--- src/rtl/bsg_fifo_axi_pkg.sv ---
// Shared types and constants for the FIFO-to-AXI command scheduler.
package bsg_fifo_axi_pkg;

  // Command opcodes carried in the top three bits of a FIFO entry.
  typedef enum logic [2:0] {
    OP_WRITE = 3'b000,
    OP_READ  = 3'b001
  } opcode_e;

  // A FIFO command. The opcode is kept as raw bits so illegal codes survive.
  typedef struct packed {
    logic [2:0]  opcode;
    logic [22:0] addr23;
  } cmd_t;

  // Address issue FSM states.
  typedef enum logic [1:0] {
    S_IDLE  = 2'd0,
    S_AW    = 2'd1,
    S_AR    = 2'd2,
    S_DRAIN = 2'd3
  } state_e;

  // First-error cause codes reported on err_code_o.
  localparam logic [1:0] ERR_NONE   = 2'd0;
  localparam logic [1:0] ERR_OPCODE = 2'd1;
  localparam logic [1:0] ERR_RESP   = 2'd2;
  localparam logic [1:0] ERR_W_SPUR = 2'd3;

endpackage

--- src/rtl/bsg_fifo_axi_credit_ctr.sv ---
// Up/down counter that saturates at 0 and max_p, with at-max and zero flags.
// next_zero_o looks at the value being loaded this cycle so callers can act
// on the counter becoming empty without waiting a cycle.
module bsg_fifo_axi_credit_ctr
  #(parameter int max_p   = 4,
    parameter int width_p = $clog2(max_p + 1))
  (input  logic clk_i,
   input  logic reset_n_i,
   input  logic up_i,
   input  logic down_i,
   output logic at_max_o,
   output logic zero_o,
   output logic next_zero_o);

  localparam logic [width_p-1:0] max_lp = width_p'(max_p);
  localparam logic [width_p-1:0] one_lp = width_p'(1);

  logic [width_p-1:0] count_q, count_d;

  // Next count: simultaneous up and down cancel; both ends saturate.
  always_comb begin
    count_d = count_q;
    if (up_i && !down_i) begin
      if (count_q != max_lp) count_d = count_q + one_lp;
      else                   count_d = count_q;
    end else if (down_i && !up_i) begin
      if (count_q != '0) count_d = count_q - one_lp;
      else               count_d = count_q;
    end else begin
      count_d = count_q;
    end
  end

  // Count register with synchronous active-low reset.
  always_ff @(posedge clk_i) begin
    if (!reset_n_i) count_q <= '0;
    else            count_q <= count_d;
  end

  assign at_max_o    = (count_q == max_lp);
  assign zero_o      = (count_q == '0);
  assign next_zero_o = (count_d == '0);

endmodule

--- src/rtl/bsg_fifo_axi_cmd_sched.sv ---
// Command scheduler between the DMC command FIFO and the AXI master bridge.
// Pops commands, drives AW/AR, caps outstanding traffic per direction, gates
// the write-data path per burst with WLAST, retires B/R and handles drains.
module bsg_fifo_axi_cmd_sched
  import bsg_fifo_axi_pkg::*;
  #(parameter int axi_id_width_p    = 6,
    parameter int axi_addr_width_p  = 32,
    parameter int axi_burst_len_p   = 2,
    parameter int addr_shift_p      = 5,
    parameter int max_outstanding_p = 4)
  (input  logic                        clk_i,
   input  logic                        reset_n_i,
   input  logic                        cmd_v_i,
   input  logic [25:0]                 cmd_data_i,
   output logic                        cmd_yumi_o,
   input  logic                        flush_i,
   output logic                        flush_done_o,
   output logic                        axi_awvalid_o,
   input  logic                        axi_awready_i,
   output logic [axi_id_width_p-1:0]   axi_awid_o,
   output logic [axi_addr_width_p-1:0] axi_awaddr_o,
   output logic                        axi_arvalid_o,
   input  logic                        axi_arready_i,
   output logic [axi_id_width_p-1:0]   axi_arid_o,
   output logic [axi_addr_width_p-1:0] axi_araddr_o,
   input  logic                        w_fire_i,
   output logic                        w_en_o,
   output logic                        axi_wlast_o,
   input  logic                        axi_bvalid_i,
   input  logic [1:0]                  axi_bresp_i,
   output logic                        axi_bready_o,
   input  logic                        r_fire_i,
   input  logic                        axi_rlast_i,
   input  logic [1:0]                  axi_rresp_i,
   output logic                        error_o,
   output logic [1:0]                  err_code_o);

  localparam int beat_width_lp = (axi_burst_len_p > 1) ? $clog2(axi_burst_len_p) : 1;
  localparam logic [beat_width_lp-1:0] beat_last_lp = beat_width_lp'(axi_burst_len_p - 1);
  localparam logic [beat_width_lp-1:0] beat_one_lp  = beat_width_lp'(1);
  localparam logic [axi_id_width_p-1:0] id_one_lp   = axi_id_width_p'(1);

  cmd_t   cmd;
  state_e state_q, state_d;

  logic accept, op_illegal;
  logic aw_hs, ar_hs, b_hs, r_done, w_beat, w_done, resp_err, w_spur;
  logic wr_at_max, wr_zero, wr_next_zero;
  logic rd_at_max, rd_zero, rd_next_zero;
  logic wp_at_max, wp_zero, wp_next_zero;
  logic drained, cnt_unused;

  logic [axi_addr_width_p-1:0] addr_fmt;
  logic [axi_addr_width_p-1:0] aw_addr_q, ar_addr_q;
  logic [axi_id_width_p-1:0]   aw_id_q, ar_id_q, id_q;
  logic [beat_width_lp-1:0]    beat_q;
  logic                        flush_done_q;
  logic                        error_q, error_d;
  logic [1:0]                  err_code_q, err_code_d;

  assign cmd      = cmd_t'(cmd_data_i);
  assign addr_fmt = axi_addr_width_p'(cmd.addr23) << addr_shift_p;

  // B is always accepted; the outstanding cap keeps the slave bounded.
  assign axi_bready_o = 1'b1;

  // Valids come from the FSM state but drop as soon as reset is applied.
  assign axi_awvalid_o = (state_q == S_AW) & reset_n_i;
  assign axi_arvalid_o = (state_q == S_AR) & reset_n_i;
  assign cmd_yumi_o    = cmd_v_i & accept & reset_n_i;

  assign aw_hs  = axi_awvalid_o & axi_awready_i;
  assign ar_hs  = axi_arvalid_o & axi_arready_i;
  assign b_hs   = axi_bvalid_i & axi_bready_o;
  assign r_done = r_fire_i & axi_rlast_i;

  assign w_en_o      = ~wp_zero;
  assign axi_wlast_o = w_en_o & (beat_q == beat_last_lp);
  assign w_beat      = w_fire_i & w_en_o;
  assign w_done      = w_beat & axi_wlast_o;
  assign w_spur      = w_fire_i & ~w_en_o;
  assign resp_err    = (b_hs & (axi_bresp_i != 2'b00)) | (r_fire_i & (axi_rresp_i != 2'b00));

  // Drain completes once every counter will be empty after this cycle.
  assign drained = wr_next_zero & rd_next_zero & wp_next_zero;

  // The settled-zero flags of the address counters have no consumer.
  assign cnt_unused = wr_zero ^ rd_zero;

  bsg_fifo_axi_credit_ctr #(.max_p(max_outstanding_p)) wr_ctr (
    .clk_i(clk_i), .reset_n_i(reset_n_i), .up_i(aw_hs), .down_i(b_hs),
    .at_max_o(wr_at_max), .zero_o(wr_zero), .next_zero_o(wr_next_zero));

  bsg_fifo_axi_credit_ctr #(.max_p(max_outstanding_p)) rd_ctr (
    .clk_i(clk_i), .reset_n_i(reset_n_i), .up_i(ar_hs), .down_i(r_done),
    .at_max_o(rd_at_max), .zero_o(rd_zero), .next_zero_o(rd_next_zero));

  bsg_fifo_axi_credit_ctr #(.max_p(max_outstanding_p)) wp_ctr (
    .clk_i(clk_i), .reset_n_i(reset_n_i), .up_i(aw_hs), .down_i(w_done),
    .at_max_o(wp_at_max), .zero_o(wp_zero), .next_zero_o(wp_next_zero));

  // Issue FSM next state and pop decision; blocked commands stay at the head.
  always_comb begin
    state_d    = state_q;
    accept     = 1'b0;
    op_illegal = 1'b0;
    case (state_q)
      S_IDLE: begin
        if (flush_i) begin
          state_d = S_DRAIN;
        end else if (cmd_v_i) begin
          case (cmd.opcode)
            OP_WRITE: begin
              accept  = ~wr_at_max & ~wp_at_max;
              if (accept) state_d = S_AW;
              else        state_d = S_IDLE;
            end
            OP_READ: begin
              accept  = ~rd_at_max;
              if (accept) state_d = S_AR;
              else        state_d = S_IDLE;
            end
            default: begin
              accept     = 1'b1;
              op_illegal = 1'b1;
              state_d    = S_IDLE;
            end
          endcase
        end else begin
          state_d = S_IDLE;
        end
      end
      S_AW: begin
        if (aw_hs) state_d = S_IDLE;
        else       state_d = S_AW;
      end
      S_AR: begin
        if (ar_hs) state_d = S_IDLE;
        else       state_d = S_AR;
      end
      S_DRAIN: begin
        if (drained) state_d = S_IDLE;
        else         state_d = S_DRAIN;
      end
      default: state_d = S_IDLE;
    endcase
  end

  // FSM state register.
  always_ff @(posedge clk_i) begin
    if (!reset_n_i) state_q <= S_IDLE;
    else            state_q <= state_d;
  end

  // Capture address/ID at the pop and advance the shared ID on each handshake.
  always_ff @(posedge clk_i) begin
    if (!reset_n_i) begin
      aw_addr_q <= '0;
      aw_id_q   <= '0;
      ar_addr_q <= '0;
      ar_id_q   <= '0;
      id_q      <= '0;
    end else begin
      if (cmd_yumi_o && (state_d == S_AW)) begin
        aw_addr_q <= addr_fmt;
        aw_id_q   <= id_q;
      end
      if (cmd_yumi_o && (state_d == S_AR)) begin
        ar_addr_q <= addr_fmt;
        ar_id_q   <= id_q;
      end
      if (aw_hs || ar_hs) id_q <= id_q + id_one_lp;
    end
  end

  assign axi_awaddr_o = aw_addr_q;
  assign axi_awid_o   = aw_id_q;
  assign axi_araddr_o = ar_addr_q;
  assign axi_arid_o   = ar_id_q;

  // Beat position within the current write burst.
  always_ff @(posedge clk_i) begin
    if (!reset_n_i)  beat_q <= '0;
    else if (w_done) beat_q <= '0;
    else if (w_beat) beat_q <= beat_q + beat_one_lp;
  end

  // Sticky error; when several causes land together, opcode beats response beats stray W.
  always_comb begin
    error_d    = error_q;
    err_code_d = err_code_q;
    if (!error_q) begin
      if (cmd_yumi_o && op_illegal) begin
        error_d    = 1'b1;
        err_code_d = ERR_OPCODE;
      end else if (resp_err) begin
        error_d    = 1'b1;
        err_code_d = ERR_RESP;
      end else if (w_spur) begin
        error_d    = 1'b1;
        err_code_d = ERR_W_SPUR;
      end else begin
        error_d    = 1'b0;
        err_code_d = ERR_NONE;
      end
    end else begin
      error_d    = 1'b1;
      err_code_d = err_code_q;
    end
  end

  // Error and drain-complete registers.
  always_ff @(posedge clk_i) begin
    if (!reset_n_i) begin
      error_q      <= 1'b0;
      err_code_q   <= ERR_NONE;
      flush_done_q <= 1'b0;
    end else begin
      error_q      <= error_d;
      err_code_q   <= err_code_d;
      flush_done_q <= (state_q == S_DRAIN) & drained;
    end
  end

  assign error_o      = error_q;
  assign err_code_o   = err_code_q;
  assign flush_done_o = flush_done_q;

endmodule

--- config.mk ---
export PLATFORM = ihp-sg13g2
export DESIGN_NAME = bsg_fifo_axi_cmd_sched
export DESIGN_NICKNAME = d
export VERILOG_FILES = /design/src/rtl/bsg_fifo_axi_pkg.sv /design/src/rtl/bsg_fifo_axi_credit_ctr.sv /design/src/rtl/bsg_fifo_axi_cmd_sched.sv
export SDC_FILE = /design/constraint.sdc
export NUM_CORES = 1
export LEC_CHECK = 0
export BUFFER_PORTS_ARGS = -buffer_cell sg13g2_buf_2
export CAP_MARGIN = 20
export CELL_PAD_IN_SITES_DETAIL_PLACEMENT = 1
export CELL_PAD_IN_SITES_GLOBAL_PLACEMENT = 1
export CORE_AREA = 24 24 197 149
export CTS_CLUSTER_DIAMETER = 30
export DETAILED_ROUTE_END_ITERATION = 12
export DIE_AREA = 0 0 221 173
export HOLD_SLACK_MARGIN = 0.12
export PLACE_DENSITY = 0.78
export SLEW_MARGIN = 10
export SYNTH_ARGS = -nofsm -noshare
export SYNTH_HDL_FRONTEND = slang
export SYNTH_SLANG_ARGS = --single-unit
--- constraint.sdc ---
create_clock -name clk_i -period 1.3 [get_ports clk_i]
set_input_delay 0 -clock clk_i [delete_from_list [all_inputs] [get_ports clk_i]]
set_output_delay 0 -clock clk_i [all_outputs]
set_load 0.02 [all_outputs]
==> results of run 1 <==
==> layout by cell type (no fill, tap or decap), types with 4 or more instances in the layout <==
cell,Yosys,final
inv_1,21,20
nor3_2,0,4
nand3_1,11,11
a21oi_1,28,23
a22oi_1,4,4
nand2_2,20,28
nor3_1,12,8
tielo,1,18
nor4_2,1,4
and2_1,39,37
nand2b_1,34,33
buf_2,8,115
o21ai_1,13,13
dlygate4sd3_1,0,36
nor2_1,30,28
dfrbpq_2,0,4
mux2_1,29,29
dfrbpq_1,80,76
buf_4,5,4
a221oi_1,9,9
xnor2_1,6,6
nand3b_1,7,7
xor2_1,4,4
buf_16,3,25
buf_8,6,16
buf_1,32,54
a21oi_2,20,25
tiehi,1,81
nand2_1,25,17
==> metal layers <==
metal   global-route usage, %  wire (um)
Metal5                      0          0
Metal4                      0        180
Metal2                   19.3      12500
Metal3                   11.3       8750
==> cells by family (layout without fill, tap and decap cells) <==
| family | after synthesis | after routing |
|---|---|---|
| muxes | 29 | 29 |
| DFF | 80 | 80 |
| other | 2 | 99 |
| AOI/OAI and AO/OA | 77 | 77 |
| and+or+nand+nor | 195 | 195 |
| buffers and inverters | 75 | 271 |
| xor gates and xnor gates | 10 | 10 |
==> critical path: stages, from the launching register on <==
cell	delay [ns]
dfrbpq_2	0.20
nand2b_1	0.11
nor4_1	0.12
buf_2	0.13
inv_1	0.04
a221oi_1	0.14
buf_4	0.18
buf_16	0.09
buf_16	0.07
nand2_2	0.07
a21oi_2	0.10
==> worst min-delay path by stage <==
| stage | from | end | slack (ns) | depth (start not counted) |
|---|---|---|---|---|
| final | cmd_data_i[25] | error_o$_SDFF_PN0_ | 0.15 | 5 |
| after global routing | cmd_data_i[25] | error_o$_SDFF_PN0_ | 0.16 | 5 |
| after CTS | cmd_data_i[25] | error_o$_SDFF_PN0_ | 0.13 | 5 |
| after detailed placement | cmd_data_i[5] | axi_awaddr_o[10]$_SDFFE_PN0P_ | 0.18 | 3 |
| after global placement | cmd_data_i[3] | axi_awaddr_o[8]$_SDFFE_PN0P_ | 0.18 | 3 |
| after floorplan | cmd_data_i[5] | axi_awaddr_o[10]$_SDFFE_PN0P_ | 0.1 | 2 |
==> through the flow <==
stage | instances | cell area, um2 | power [mW] | util, %
6_report | 761 | 11800 | 6.62 | 56.5
5_1_grt | 761 | 11800 | 6.82 | 56.5
4_1_cts | 750 | 11600 | 6.61 | 55.3
3_5_place_dp | 690 | 9780 | 3.86 | 46.8
3_3_place_gp | 688 | 9770 | 3.84 | 46.7
2_1_floorplan | 565 | 8730 | 3.71 | -
==> where the power goes <==
| part | internal [mW] | switching [mW] |
|---|---|---|
| logic | 0.273 | 0.293 |
| registers | 3.39 | 0.0217 |
| clock network | 1.84 | 0.803 |
==> layout make-up <==
type                    count  area [um2]  share of cell area (%)
repair buffers            233        2840                    24.1
inverters                  21         116                   0.983
multi-input cells         311        3460                    29.3
clock buffers              17         749                    6.34
flip-flops and latches     80        3930                    33.2
tie cells                  99         719                    6.08
==> state kept, by name (all words and copies together), names as in the netlist <==
register	flops
axi_awid_o	6
wp_ctr.count_q	3
axi_awaddr_o	23
axi_araddr_o	23
err_code_o	2
axi_arid_o	6
rd_ctr.count_q	3
state_q	2
beat_q	1
wr_ctr.count_q	3
id_q	6
error_o	1
flush_done_o	1
==> what timing repair did <==
item | CTS | global route
endpoints found under the setup margin | 56 | 68
hold endpoints to repair | 63 | 0
pin swaps | 29 | 18
gates resized for setup | 43 | 28
cloned | 0 | 0
setup buffers | 8 | 13
hold buffers | 36 | 0
==> results_dict.tcl, run 1 <==
set metrics [dict create \
    critical_path.max_fanout 7 \
    fp.dieW_um 221 \
    core_um2 20900 \
    clockBufferDepth 2 \
    violations "fanout limit, setup timing" \
    num-fill-cells 1352 \
    slew_viol_final 0 \
    antenna_found_initial 0 \
    yosys.area.top_type_share_pct 48.8 \
    clock.fmax_mhz 716 \
    overflow 0 \
    dr.pass1.iters 4 \
    relSlewSlack_pct 90.2 \
    dr.first_iter.drc_count 183 \
    boundaryPins 126 \
    wl_per_cell_um 28.2 \
    grt_first_pass_wirelength_um 32100 \
    cts_tree "built" \
    crit_required_ns 1.46 \
    ant_nets 0 \
    synth_compound_area_share_pct 10.9 \
    r2r_start "state_q[0]$_SDFF_PN0_" \
    worstSkewPairLatency_ns 0.30 \
    antenna_cells 0 \
    setup-tns-final_ns -1.62 \
    timing.hold.ws_ns 0.149 \
    outcome "finished with violations" \
    die_h_um 173 \
    ys_dominant_reg_cell "dfrbpq_1" \
    power_density_nw_per_um2 560 \
    timing_worst_setup_path_type "reg2reg" \
    r2r_setup_slack_ns -0.1 \
    maxCapViolCount 0 \
    hold_viol_final 0 \
    syn-instance-count 468 \
    irDropWorstVdd_mv 22.8 \
    clock_sinks 80 \
    arrival_ns 1.56 \
    die-area_um2 38200 \
    worst_setup_path_start_kind "flip-flop" \
    routed_via_density 5.20 \
    synth_comb_area_leader "simple AND/OR/NAND/NOR gates" \
    synth.distinct_cells 35 \
    area_growth_pct 47.1 \
    synthXorXnorAreaFrac_pct 1.81 \
    yosysSeqAreaShare_pct 48.8 \
    synth_area_leaders "dfrbpq_1 49%, mux2_1 6.6%, and2_1 4.4%" \
    track_usage_pct 7.46 \
    cts_root_buffer "buf_8" \
    fin_ws_ns -0.0962 \
    synth-simple-area-share_pct 22.2 \
    post-place-ws_ns -0.193 \
    routed_wl_um 21400 \
    htreeDepth 4 \
    drive_above_1_share_pct 30.7 \
    synth_mux_area_share_pct 6.55 \
    yosysTopAreaCell "dfrbpq_1" \
    worst-r2r-cell-count 10 \
    power_leakage_nw 592 \
    num_vias 3956 \
    clkSlewWorstSetupHoldPaths_ns 0.03 \
    r2r_end "axi_awid_o[2]$_SDFFE_PN0P_" \
    route.detailed.drc 0 \
    cts_buffers 17 \
    nets 803 \
    synth_warnings 1 \
    ys_top_cells_by_count "80 x dfrbpq_1, 39 x and2_1, 34 x nand2b_1, 32 x buf_1, 30 x nor2_1" \
    ys_seq_elements 80 \
    critPathLaunch "state_q[0]$_SDFF_PN0_" \
    post-route-min-period_ns 1.40 \
    grt_pass1_vias 4396 \
    drv_fanout 1 \
    finClkSkew_ns 0.00504 \
    timing.final.crit_share_pct 107 \
    numPortBuffers 106 \
    syn_avg_cell_area_um2 17.2 \
    grt_max_degree 17 \
    row_count 32 \
    dp_hpwl_um 16200 \
    initial_core_util_pct 38.4 \
    rsz0062_at_grt "true" \
    synth_area_um2 8030 \
    setup_viol 54 \
    tightest_slew_ns 0.245 \
    synth_most_common_cell "dfrbpq_1" \
    nWellTaps 0 \
    hold_class "in2reg" \
    cp-end-kind "flip-flop" \
    critPathCapture "axi_awid_o[2]$_SDFFE_PN0P_" \
    gp_congestion 0.552 \
]
Power figures use the tool's default switching activity.
==> run 2: changes to the inputs <==
ABC_AREA = 1   (was unset)
CORE_AREA = 24 24 202 152   (was 24 24 197 149)
DIE_AREA = 0 0 226 176   (was 0 0 221 173)
==> results_dict.tcl, run 2 <==
set metrics [dict create \
    outcome "finished with violations" \
    violations "fanout limit, setup timing" \
    clock_sinks 80 \
    finClkSkew_ns 0.00758 \
    setup-tns-final_ns -34.29 \
    wl_metal2_um 15100 \
    post-route-min-period_ns 1.91 \
    drive_above_1_share_pct 26.5 \
    timing.hold.ws_ns 0.120 \
    numPortBuffers 106 \
    cts_buffers 17 \
    slew_viol_final 0 \
    syn_avg_cell_area_um2 14.3 \
    worst_setup_path_start_kind "flip-flop" \
    yosysTopAreaCell "dfrbpq_1" \
    cts_root_buffer "buf_8" \
    critical_path.max_fanout 8 \
    ys_dominant_reg_cell "dfrbpq_1" \
    antenna_found_initial 0 \
    layout_common_cells "118 x buf_2, 116 x buf_1, 91 x nand2_1" \
    clock.fmax_mhz 523 \
    total_power_mw 7.67 \
    hold_class "in2reg" \
    routed_wl_um 26100 \
    crit_required_ns 1.48 \
    fin_util_pct 57.3 \
    hold_viol_final 0 \
    grt_first_pass_wirelength_um 37200 \
    fp.dieW_um 226 \
    clkSlewWorstSetupHoldPaths_ns 0.03 \
    antenna_cells 0 \
    timing.final.crit_share_pct 147 \
    initial_core_util_pct 37.4 \
    num_vias 4857 \
    dr.pass1.iters 4 \
    gp_congestion 0.554 \
    synth_area_um2 8280 \
    yosys.area.top_type_share_pct 47.3 \
    ys_top_cells_by_count "104 x nand2_1, 80 x dfrbpq_1, 78 x nand3_1, 58 x inv_1, 55 x nor2b_1" \
    die-area_um2 39800 \
    setup_viol 66 \
    area_growth_pct 53.4 \
    nWellTaps 0 \
    layout_commonest_cell "buf_2" \
    syn-instance-count 577 \
    irDropWorstVdd_mv 16.0 \
    route.detailed.drc 0 \
    cts_tree "built" \
    overflow 0 \
    maxCapViolCount 0 \
    wl_per_cell_um 27.7 \
    post-place-ws_ns -0.542 \
    ys_seq_elements 80 \
    row_count 33 \
    instances_no_fill 942 \
    die_h_um 176 \
    timing_worst_setup_path_type "reg2reg" \
    yosysSeqAreaShare_pct 47.3 \
    arrival_ns 2.09 \
    htreeDepth 4 \
    core_um2 22200 \
    synth_most_common_cell "nand2_1" \
    dr.first_iter.drc_count 212 \
    synth_warnings 1 \
    grt_pass1_vias 5067 \
    relSlewSlack_pct 89.0 \
    synth_area_leaders "dfrbpq_1 47%, nand2_1 9.1%, nand3_1 8.5%" \
    track_usage_pct 8.25 \
    clockBufferDepth 2 \
    synth.distinct_cells 28 \
    grt_max_degree 17 \
    dp_hpwl_um 17500 \
    ant_nets 0 \
    drv_fanout 1 \
    design_area_um2 12700 \
    worstSkewPairLatency_ns 0.30 \
    metal4_wirelength_um 987 \
    rsz0062_at_grt "true" \
    boundaryPins 126 \
    tightest_slew_ns 0.275 \
    power_density_nw_per_um2 604 \
    placed_area_um2 10500 \
    cp-end-kind "flip-flop" \
    dp_cells 850 \
    metal3_length_um 10000 \
    routed_via_density 5.16 \
    power_leakage_nw 578 \
    fin_ws_ns -0.613 \
    nets 969 \
]
-- run 2: cell types whose count changed after synthesis, sizes merged, moves of 7 or more --
cell / delta
nand2: +66
a21oi: -36
o21ai: -10
nand2b: +27
nor2: +10
nor4: -7
and2: -38
nor2b: +56
inv: +38
mux2: -29
nand3: +67
-- run 2: path summary, 6_finish.rpt --
path,startpoint,to,slack (ns),depth (start not counted)
hold / removal,axi_bvalid_i,wr_ctr.count_q[2]$_SDFF_PN0_,0.12,7
hold reg to reg,id_q[4]$_SDFFE_PN0P_,id_q[4]$_SDFFE_PN0P_,0.32,2
setup / recovery,state_q[1]$_SDFF_PN0_,axi_araddr_o[11]$_SDFFE_PN0P_,-0.61,17
setup reg to reg,state_q[1]$_SDFF_PN0_,axi_araddr_o[11]$_SDFFE_PN0P_,-0.61,17
-- run 2: logic make-up after synthesis --
kind of cell           Yosys count  synth area share (%)
AOI/OAI and AO/OA               18                  2.24
buffers and inverters          108                  10.8
DFF                             80                  47.3
other                            2                 0.175
and+or+nand+nor                369                  39.4
-- run 2: area by class of cell --
| cell class | count | area (um2) |
|---|---|---|
| inverter | 59 | 334 |
| multi-input combinational | 387 | 3550 |
| clock buffer | 32 | 858 |
| tie | 99 | 719 |
| sequential | 80 | 3930 |
| fill | 1566 | 9450 |
| timing repair buffer | 285 | 3310 |
-- run 2: worst max-delay path, cell delays in order, from the launching register on --
cell and delay (ns):
dfrbpq_2 0.19, inv_2 0.03, nand3_1 0.13, nor2b_2 0.14, buf_2 0.13, nand2_2 0.10
nor2_2 0.09, nor2_2 0.05, nand2_2 0.05, nor2b_2 0.11, nand3_1 0.14, nand2_2 0.08
nand2_2 0.14, nand2_2 0.10, buf_8 0.11, buf_16 0.07, nand2b_1 0.06, nor2b_1 0.08
-- run 2: power breakdown --
group          switching, mW  internal, mW  total, mW
registers             0.0475          3.49       3.53
clock network          0.876          1.97       2.85
logic                  0.640         0.655       1.29
total                   1.56          6.11       7.67
-- run 2: what timing repair did --
| action | CTS | global route |
|---|---|---|
| resized for setup | 48 | 32 |
| hold buffers | 31 | 0 |
| endpoints found under the hold margin | 54 | 0 |
| pin swaps | 15 | 9 |
| setup buffers | 25 | 13 |
| endpoints found under the setup margin | 66 | 67 |
-- run 2: layer usage --
layer | track usage, % | part of all wire (%) | up-vias
Metal1 | - | - | 2464
Metal2 | 22.0 | 58 | 2270
Metal3 | 11.8 | 38 | 119
Metal4 | 0.466 | 3.8 | 4
Metal5 | 0 | 0.046 | -
==> run 3: changes to the inputs <==
CELL_PAD_IN_SITES_DETAIL_PLACEMENT = 0   (was 1)
==> results_dict.tcl, run 3 (synthesis gave the netlist of run 2 again) <==
set metrics [dict create \
    grt_pass1_vias 4624 \
    arrival_ns 1.91 \
    hold_class "in2reg" \
    power_density_nw_per_um2 599 \
    wl_metal2_um 10800 \
    grt_first_pass_wirelength_um 30900 \
    dr.pass1.iters 5 \
    fin_ws_ns -0.445 \
    antenna_found_initial 0 \
    metal3_length_um 8500 \
    core_um2 22200 \
    worstSkewPairLatency_ns 0.29 \
    slowest_stage "dfrbpq_2" \
    maxCapViolCount 0 \
    numPortBuffers 106 \
    dp_cells 850 \
    clkSlewWorstSetupHoldPaths_ns 0.03 \
    hold_viol_final 0 \
    slew_viol_final 0 \
    slowest_delay_ns 0.19 \
    cts_root_buffer "buf_8" \
    critical_path.max_fanout 8 \
    num_vias 4469 \
    total_power_mw 7.42 \
    timing.final.crit_share_pct 134 \
    outcome "finished with violations" \
    routed_via_density 4.78 \
    irDropWorstVdd_mv 29.4 \
    hold_buffers 33 \
    grt.metal4_usage_pct 0.188 \
    boundaryPins 126 \
    cts_tree "built" \
    nWellTaps 0 \
    initial_core_util_pct 37.4 \
    relSlewSlack_pct 88.4 \
    fin_util_pct 55.9 \
    metal4_wirelength_um 705 \
    antenna_cells 0 \
    layout_common_cells "116 x buf_2, 114 x buf_1, 101 x nand2_1" \
    busiest_layer "Metal2" \
    clock_sinks 80 \
    setup_viol 62 \
    rsz0062_at_grt "true" \
    ant_nets 0 \
    timing_worst_setup_path_type "reg2reg" \
    row_count 33 \
    use_metal3_pct 10.6 \
    violations "fanout limit, setup timing" \
    track_usage_pct 6.78 \
    nets 961 \
    crit_required_ns 1.47 \
    wl_per_cell_um 21.5 \
    die-area_um2 39800 \
    grt_max_degree 17 \
    die_h_um 176 \
    area_growth_pct 49.5 \
    instances_no_fill 934 \
    clock.fmax_mhz 573 \
    htreeDepth 4 \
    clockBufferDepth 2 \
    layout_commonest_cell "buf_2" \
    drive_above_1_share_pct 24.9 \
    gp_congestion 0.554 \
    finClkSkew_ns 0.00532 \
    route.detailed.drc 0 \
    routed_wl_um 20000 \
    cts_buffers 17 \
    dr.first_iter.drc_count 242 \
    tightest_slew_ns 0.291 \
    overflow 0 \
    post-route-min-period_ns 1.75 \
    metal2_usage_pct 17.1 \
    worst_setup_path_start_kind "flip-flop" \
    power_leakage_nw 702 \
    crit_path_cell_trace "inv_2, nand3_1, nor2b_2, buf_8, buf_1, nor2_2, buf_1, nand2_1, nand3_1, nand2_1, nor2_2, nand3_1, nand2_2, nand2_2, nand2_2, buf_8, nand2b_1, nor2b_1" \
    drv_fanout 1 \
    fp.dieW_um 226 \
    dp_hpwl_um 15900 \
    cp-end-kind "flip-flop" \
]
==> run 3: cell types whose count changed in the layout (fill, tap and decap cells not counted), moves of 3 or more <==
cell     previous run  this run
buf_16             27        20
inv_1              52        55
nand2_1            91       101
inv_2               7         4
nand2_2            20        10
==> run 3: repair_timing <==
| item | in CTS | in global routing |
|---|---|---|
| gates resized for setup | 17 | 33 |
| setup buffers | 13 | 8 |
| pin swaps | 9 | 9 |
| hold endpoints to repair | 55 | 1 |
| setup endpoints to repair | 65 | 67 |
==> run 3: per-stage QoR <==
step | hold slack (ns) | setup WS [ns] | cell area [um2] | setup TNS, ns
3_3_place_gp | 0.252 | -0.462 | 10500 | -25.62
5_1_grt | 0.118 | -0.671 | 12400 | -37.89
3_5_place_dp | 0.257 | -0.520 | 10500 | -29.54
4_1_cts | 0.0865 | -0.465 | 12100 | -25.84
2_1_floorplan | 0.126 | -0.248 | 8990 | -12.11
6_report | 0.101 | -0.445 | 12400 | -24.49
==> run 3: path summary, 6_finish.rpt <==
path	startpoint	endpoint	slack (ns)	cells past startpoint
worst max register to register	state_q[1]$_SDFF_PN0_	axi_araddr_o[8]$_SDFFE_PN0P_	-0.45	18
worst min-delay path	axi_bvalid_i	wr_ctr.count_q[2]$_SDFF_PN0_	0.10	7
worst min register to register	id_q[5]$_SDFFE_PN0P_	id_q[5]$_SDFFE_PN0P_	0.28	1
worst max-delay path	state_q[1]$_SDFF_PN0_	axi_araddr_o[8]$_SDFFE_PN0P_	-0.45	18
==> run 3: critical path, delay by kind of cell (launching register included) <==
kind                   cells  cell delay (ns)
DFF                        1             0.19
and+or+nand+nor           13             0.98
buffers and inverters      5             0.42
==> run 3: final cells by class <==
type	count	area (um2)
tie	99	719
clock buffer	32	858
timing repair buffer	277	3010
multi-input combinational	387	3540
fill	1253	9770
sequential	80	3930
inverter	59	328
==> run 3: power by group <==
part / internal [mW] / switching (mW)
Sequential: 3.49 / 0.0426
Combinational: 0.549 / 0.542
Clock: 1.97 / 0.833
==> run 3: metal layers <==
metal | share of wire, % | vias up
Metal1 | - | 2439
Metal2 | 54 | 1912
Metal3 | 42 | 118
Metal4 | 3.5 | 0
Metal5 | 0 | -
